<file path="config.mk">
export PLATFORM = asap7
export DESIGN_NAME = qbert_cube_tracker_flat
export DESIGN_NICKNAME = d
export VERILOG_FILES = /design/src/rtl/qbert_cube_tracker_if.sv /design/src/rtl/qbert_cube_tracker.sv /design/src/flat_wrapper.sv
export SDC_FILE = /design/constraint.sdc
export NUM_CORES = 1
export LEC_CHECK = 0
export ABC_AREA = 1
export ABC_CLOCK_PERIOD_IN_PS = 464
export BUFFER_PORTS_ARGS = -buffer_cell BUFx2_ASAP7_75t_R
export CAP_MARGIN = 5
export CORE_UTILIZATION = 40
export CORNER = WC
export DETAILED_ROUTE_END_ITERATION = 6
export PLACE_DENSITY = 0.64
export SYNTH_ARGS = -nofsm -noshare
export SYNTH_HDL_FRONTEND = slang
export SYNTH_SLANG_ARGS = --single-unit
</file>
<file path="constraint.sdc">
# times in ps, capacitances in fF
create_clock -name CLK_33 -period 464 [get_ports CLK_33]
set_input_delay 92.8 -clock CLK_33 [delete_from_list [all_inputs] [get_ports CLK_33]]
set_output_delay 92.8 -clock CLK_33 [all_outputs]
set_load 0.5 [all_outputs]
</file>
<file path="src/rtl/qbert_cube_tracker_if.sv">
// qbert_cube_tracker_if: NIOS/renderer-facing signal bundle of the cube tracker
interface qbert_cube_tracker_if #(parameter int N_cube = 3);
  localparam int NC_W = $clog2(N_cube + 1);
  logic              start;
  logic              done_move;
  logic [N_cube-1:0] position_qb;
  logic              bad_jump;
  logic [N_cube-1:0] color_state;
  logic [NC_W-1:0]   n_colored;
  logic [2:0]        lives;
  logic              KO_qb;
  logic              level_done;
  logic              game_over;
  logic [2:0]        fsm_state;
  modport master (
    output start, done_move, position_qb, bad_jump,
    input  color_state, n_colored, lives, KO_qb, level_done, game_over, fsm_state
  );
  modport slave (
    input  start, done_move, position_qb, bad_jump,
    output color_state, n_colored, lives, KO_qb, level_done, game_over, fsm_state
  );
endinterface

</file>
<file path="src/rtl/qbert_cube_tracker.sv">
// qbert_cube_tracker: tracks coloured cubes, lives and fall penalty for one Qbert level
module qbert_cube_tracker #(
  parameter int N_cube  = 3,
  parameter int N_LIVES = 3,
  parameter int KO_HOLD = 16
) (
  input logic                 CLK_33,
  input logic                 reset,
  qbert_cube_tracker_if.slave bus
);
  localparam int NC_W = $clog2(N_cube + 1);
  typedef enum logic [2:0] {
    IDLE = 3'd0, PLAY = 3'd1, LAND = 3'd2, FALL = 3'd3, WIN = 3'd4, OVER = 3'd5
  } state_t;
  state_t            state;
  logic              done_move_d;
  logic [N_cube-1:0] pos_lat;
  logic [N_cube-1:0] color_q;
  logic [N_cube-1:0] color_nx;
  logic [NC_W-1:0]   n_q;
  logic [NC_W-1:0]   n_nx;
  logic [2:0]        lives_q;
  logic              ko_q;
  logic              win_q;
  logic              over_q;
  logic [7:0]        ko_cnt;
  logic              land_evt;
  logic              one_hot;
  logic              restart;
  assign land_evt = bus.done_move && !done_move_d;
  assign one_hot  = (bus.position_qb != '0) && ((bus.position_qb & (bus.position_qb - N_cube'(1))) == '0);
  assign restart  = bus.start && state != WIN;
  // colour set and count as they would be after the LAND cycle
  always_comb begin
    color_nx = color_q | pos_lat;
    n_nx     = n_q + NC_W'(|(pos_lat & ~color_q));
  end
  // game FSM with all outputs registered alongside the state
  always_ff @(posedge CLK_33 or negedge reset) begin
    if (!reset) begin
      state       <= IDLE;
      done_move_d <= 1'b0;
      pos_lat     <= '0;
      color_q     <= '0;
      n_q         <= '0;
      lives_q     <= 3'd0;
      ko_q        <= 1'b0;
      win_q       <= 1'b0;
      over_q      <= 1'b0;
      ko_cnt      <= 8'd0;
    end else begin
      done_move_d <= bus.done_move;
      if (restart) begin
        state   <= PLAY;
        lives_q <= 3'(N_LIVES);
        color_q <= '0;
        n_q     <= '0;
        ko_q    <= 1'b0;
        ko_cnt  <= 8'd0;
        win_q   <= 1'b0;
        over_q  <= 1'b0;
      end else begin
        case (state)
          IDLE: ;
          PLAY: if (land_evt) begin
            if (bus.bad_jump || !one_hot) begin
              state   <= FALL;
              lives_q <= lives_q - 3'(lives_q != 3'd0);
              ko_q    <= 1'b1;
              ko_cnt  <= 8'(KO_HOLD - 1);
            end else begin
              pos_lat <= bus.position_qb;
              state   <= LAND;
            end
          end
          LAND: begin
            color_q <= color_nx;
            n_q     <= n_nx;
            state   <= (n_nx == NC_W'(N_cube)) ? WIN : PLAY;
          end
          FALL: if (ko_cnt == 8'd0) begin
            ko_q  <= 1'b0;
            state <= (lives_q == 3'd0) ? OVER : PLAY;
          end else begin
            ko_cnt <= ko_cnt - 8'd1;
          end
          WIN: begin
            win_q <= !bus.start;
            if (bus.start) begin
              color_q <= '0;
              n_q     <= '0;
              state   <= PLAY;
            end
          end
          OVER: over_q <= 1'b1;
          default: begin
            state   <= IDLE;
            color_q <= '0;
            n_q     <= '0;
            lives_q <= 3'd0;
            ko_q    <= 1'b0;
            ko_cnt  <= 8'd0;
            win_q   <= 1'b0;
            over_q  <= 1'b0;
          end
        endcase
      end
    end
  end
  assign bus.color_state = color_q;
  assign bus.n_colored   = n_q;
  assign bus.lives       = lives_q;
  assign bus.KO_qb       = ko_q;
  assign bus.level_done  = win_q;
  assign bus.game_over   = over_q;
  assign bus.fsm_state   = state;
endmodule

</file>
<file path="src/flat_wrapper.sv">
// flat-port wrapper written by rule: the top's interface ports become plain ports
module qbert_cube_tracker_flat 
#(
  parameter int N_cube  = 3,
  parameter int N_LIVES = 3,
  parameter int KO_HOLD = 16
)
  (CLK_33, reset, bus_start, bus_done_move, bus_position_qb, bus_bad_jump, bus_color_state, bus_n_colored, bus_lives, bus_KO_qb, bus_level_done, bus_game_over, bus_fsm_state);
  qbert_cube_tracker_if #(.N_cube(N_cube)) bus_i ();
  input logic CLK_33;
  input logic reset;
  input wire logic [$bits(bus_i.start)-1:0] bus_start;
  input wire logic [$bits(bus_i.done_move)-1:0] bus_done_move;
  input wire logic [$bits(bus_i.position_qb)-1:0] bus_position_qb;
  input wire logic [$bits(bus_i.bad_jump)-1:0] bus_bad_jump;
  output wire logic [$bits(bus_i.color_state)-1:0] bus_color_state;
  output wire logic [$bits(bus_i.n_colored)-1:0] bus_n_colored;
  output wire logic [$bits(bus_i.lives)-1:0] bus_lives;
  output wire logic [$bits(bus_i.KO_qb)-1:0] bus_KO_qb;
  output wire logic [$bits(bus_i.level_done)-1:0] bus_level_done;
  output wire logic [$bits(bus_i.game_over)-1:0] bus_game_over;
  output wire logic [$bits(bus_i.fsm_state)-1:0] bus_fsm_state;
  assign bus_i.start = bus_start;
  assign bus_i.done_move = bus_done_move;
  assign bus_i.position_qb = bus_position_qb;
  assign bus_i.bad_jump = bus_bad_jump;
  assign bus_color_state = bus_i.color_state;
  assign bus_n_colored = bus_i.n_colored;
  assign bus_lives = bus_i.lives;
  assign bus_KO_qb = bus_i.KO_qb;
  assign bus_level_done = bus_i.level_done;
  assign bus_game_over = bus_i.game_over;
  assign bus_fsm_state = bus_i.fsm_state;
  qbert_cube_tracker #(.N_cube(N_cube), .N_LIVES(N_LIVES), .KO_HOLD(KO_HOLD)) u_core (.CLK_33(CLK_33), .reset(reset), .bus(bus_i));
endmodule
</file>
==> run_results.csv <==
group,metric,value,unit
run_status,status,"complete, no violations",
synth,ys_seq_elements,26,
synth,yosys.area.top_type,"DFFASRHQNx1",
place,placed_cells,296,
hold_path,min_from,"bus_done_move",
floorplanning,die_x,9.90,µm
detailed_routing,drc,0,
synth,yosysUniqueCellTypes,25,
synth,syn_inst,188,
sta,clock_skew,8.41,ps
floorplanning,dieArea,98.0,µm²
place,io_buffers,21,
sta,final_max_slew_viol_count,0,
synth,synth_area_per_cell,0.133,µm²
floorplanning,rows,28,
sta,finalCriticalPeriod,444,ps
critical_path,crit_buf_inv,2,
pwr,powerDensity,9010,nW/µm²
pwr,vdd_drop_max,2.06,mV
pwr,p_leak,0.281,µW
clock_network,clock_sinks,26,
critical_path,crit_fanout,6,
clock_network,post_cts_resized,0,
sta,maxSlewHeadroom,45.7,%
detailed_routing,wl_per_cell,1.34,µm
clock_network,cts_made_buffers,3,
clock_network,clk_latency,76,ps
synth,async_reset_ff_share,100,%
detailed_routing,wl,411,µm
detailed_routing,first_pass_iters,2,
finish,area_growth,22.4,%
place,dp_hpwl,329,µm
critical_path,slowest_stage,"DFFASRHQNx1",
pwr,p_seq_share,29.3,%
floorplanning,num_io_pins,22,
sta,fin_setup_tns,0,ps
critical_path,cp_cell_sequence,"INVx6 > NOR2x2 > NAND2x2 > INVx4 > NAND2x2 > NAND2x2 > AOI21x1 > NAND2x1 > NAND2x1",
critical_path,critPathArrivalTime,495,ps
floorplanning,core_area,59.2,µm²
finish,nets,260,
finish,diodes,0,
critical_path,worst_path_most_repeated_cell,"NAND2x2",
global_routing,first_global_vias,1518,
critical_path,crit_family,"simple AND/OR/NAND/NOR gates",
detailed_routing,antenna_left,0,
synth,synth_top_area_share,39.5,%
critical_path,cp-startpoint,"u_core.bus.fsm_state[2]$_DFFE_PN0P_",
clock_network,cts.path.max_buffers,2,
pwr,power_frac_comb,61.0,%
critical_path,critPathCaptureType,"flip-flop",
floorplanning,dieHeight,9.90,µm
synth,synth_warnings,1,
sta,fmax,2.25,GHz
synth,synth_seq_area_share,39.5,%
finish,final.fill_count,338,
critical_path,critPathLaunchType,"flip-flop",
pwr,swShare,46.3,%
detailed_routing,via_per_inst,5.48,
hold_path,hold_path_class,"in2reg",
finish,fin_util,51.7,%
critical_path,r2r-start,"u_core.bus.fsm_state[2]$_DFFE_PN0P_",
place,gp_congestion,0.523,
pwr,p_int,148,µW
global_routing,grt_max_degree,27,
sta,finalCritPeriodShare,95.6,%
clock_network,postCtsSetupBuffers,0,
sta,rsz0062_at_grt,"no",
sta,finalHoldViolCount,0,
critical_path,critPathKind,"reg2reg",
finish,drive_above_1_share,27.5,%
detailed_routing,first_iter_violations,13,
clock_network,postCtsHoldBufs,0,
pwr,switchingPower,128,µW
critical_path,crit_path_max_incr_delay,131,ps
global_routing,grt.total_usage,5.31,%
clock_network,clk_pin_slew,68,ps
clock_network,cts_root_buf,"BUFx2",
sta,whs,5.49,ps
synth,synth_area_leaders,"DFFASRHQNx1 (39%), NAND2x1 (9.1%), OAI21x1 (7.0%)",
synth,syn-cell-area,25.0,µm²
clock_network,h-tree-depth,1,
sta,setup_viol,0,
global_routing,grt_first_pass_wirelength,675,µm
sta,max_slew.worst_pin.slew,174,ps
floorplanning,initial_core_util,42.2,%
critical_path,required,516,ps
flow_run,maxCapViolCount,0,
detailed_routing,dr_total_vias,1681,
finish,fin_cells,307,
global_routing,overflow,0,
pwr,clock_power_share,9.7,%
synth,synth_ff_type,"DFFASRHQNx1",
clock_network,cts_tree,"built",
power by group through the flow:
| stage | combinational, µW | sequential [µW] | clock, µW |
|---|---|---|---|
| 2_1_floorplan | 133 | 83.0 | 0 |
| 3_3_place_gp | 164 | 82.7 | 0 |
| 3_5_place_dp | 164 | 82.9 | 0 |
| 4_1_cts | 164 | 81.5 | 27.1 |
| 5_1_grt | 177 | 82.1 | 28.3 |
| 6_report | 168 | 80.7 | 26.7 |
cells in the final DEF, fill, tap and decap left out, types with 7 or more instances in the layout:
| master | instances |
|---|---|
| AO21x1 | 10 |
| DFFASRHQNx1 | 26 |
| NAND2x1 | 26 |
| AOI21x1 | 13 |
| INVx1 | 33 |
| TIEHIx1 | 26 |
| BUFx2 | 38 |
| OAI21x1 | 15 |
| OA21x2 | 7 |
| NOR2x1 | 15 |
layout make-up:
cell class | instances | area, µm² | area share (%)
Inverter | 37 | 1.79 | 5.87
Clock buffer | 4 | 0.394 | 1.29
Tap cell | 56 | 1.63 | 5.34
Timing Repair Buffer | 36 | 2.70 | 8.82
Tie cell | 26 | 1.14 | 3.72
Sequential cell | 26 | 9.86 | 32.2
Multi-Input combinational cell | 122 | 13.1 | 42.7
sequential cells by signal, indices dropped and copies added (netlist names):
| register | count |
|---|---|
| u_core.bus.lives | 3 |
| u_core.pos_lat | 3 |
| u_core.bus.fsm_state | 3 |
| u_core.ko_cnt | 8 |
| u_core.bus.color_state | 3 |
| u_core.bus.KO_qb | 1 |
| u_core.bus.game_over | 1 |
| u_core.bus.level_done | 1 |
| u_core.bus.n_colored | 2 |
| u_core.done_move_d | 1 |
cell families after synthesis:
group	after synthesis	synth area share, %
other	1	0.175
AND/OR/NAND/NOR	68	27.4
XOR/XNOR	5	3.21
AO/OA/AOI/OAI	49	21.7
buffers and inverters	39	8.06
flip-flops	26	39.5
layer usage:
layer | vias up | GRT usage, % | wire (µm)
M4 | 15 | 1.41 | 26
M5 | 0 | 1.51 | 13
M2 | 919 | 13.1 | 186
M7 | - | 0 | 0
M3 | 56 | 9.97 | 186
M6 | 0 | 0 | 0
M1 | 691 | - | -
Yosys cell counts, types with 4 or more instances:
library cell / number
NOR2x2: 5
AND2x2: 5
XOR2x2: 5
NAND3x1: 4
AOI21x1: 13
NOR2x1: 15
AND3x1: 5
AO21x1: 10
OA21x2: 7
DFFASRHQNx1: 26
OAI21x1: 15
INVx1: 33
NAND2x1: 26
stage by stage:
step	instance area, µm²	total power, µW	setup slack [ps]
2_1_floorplan	26.1	216	5.90
4_1_cts	30.0	273	1.79
3_5_place_dp	29.6	247	10.6
6_report	30.6	276	20.4
5_1_grt	30.6	288	0.604
3_3_place_gp	29.6	246	12.7
worst paths after layout:
check / depth (start not counted) / slack, ps / end
worst max-delay path: 9 / 20 / u_core.ko_cnt[2]$_DFFE_PN0P_
worst min-delay path: 1 / 5 / u_core.done_move_d$_DFF_PN0_
worst max register to register: 9 / 20 / u_core.ko_cnt[2]$_DFFE_PN0P_
worst min register to register: 1 / 85 / u_core.bus.lives[2]$_DFFE_PN0P_
max in group asynchronous: 1 / 387 / u_core.bus.color_state[2]$_DFFE_PN0P_
min in group asynchronous: 1 / 33 / u_core.ko_cnt[6]$_DFFE_PN0P_
worst register-to-register path, delay by kind of cell, from the launching register on:
| family | cells | stage delay (ps) |
|---|---|---|
| buffers and inverters | 2 | 53 |
| AOI/OAI and AO/OA | 1 | 55 |
| and+or+nand+nor | 6 | 181 |
| DFF | 1 | 131 |
(Power assumes the default switching activity.)
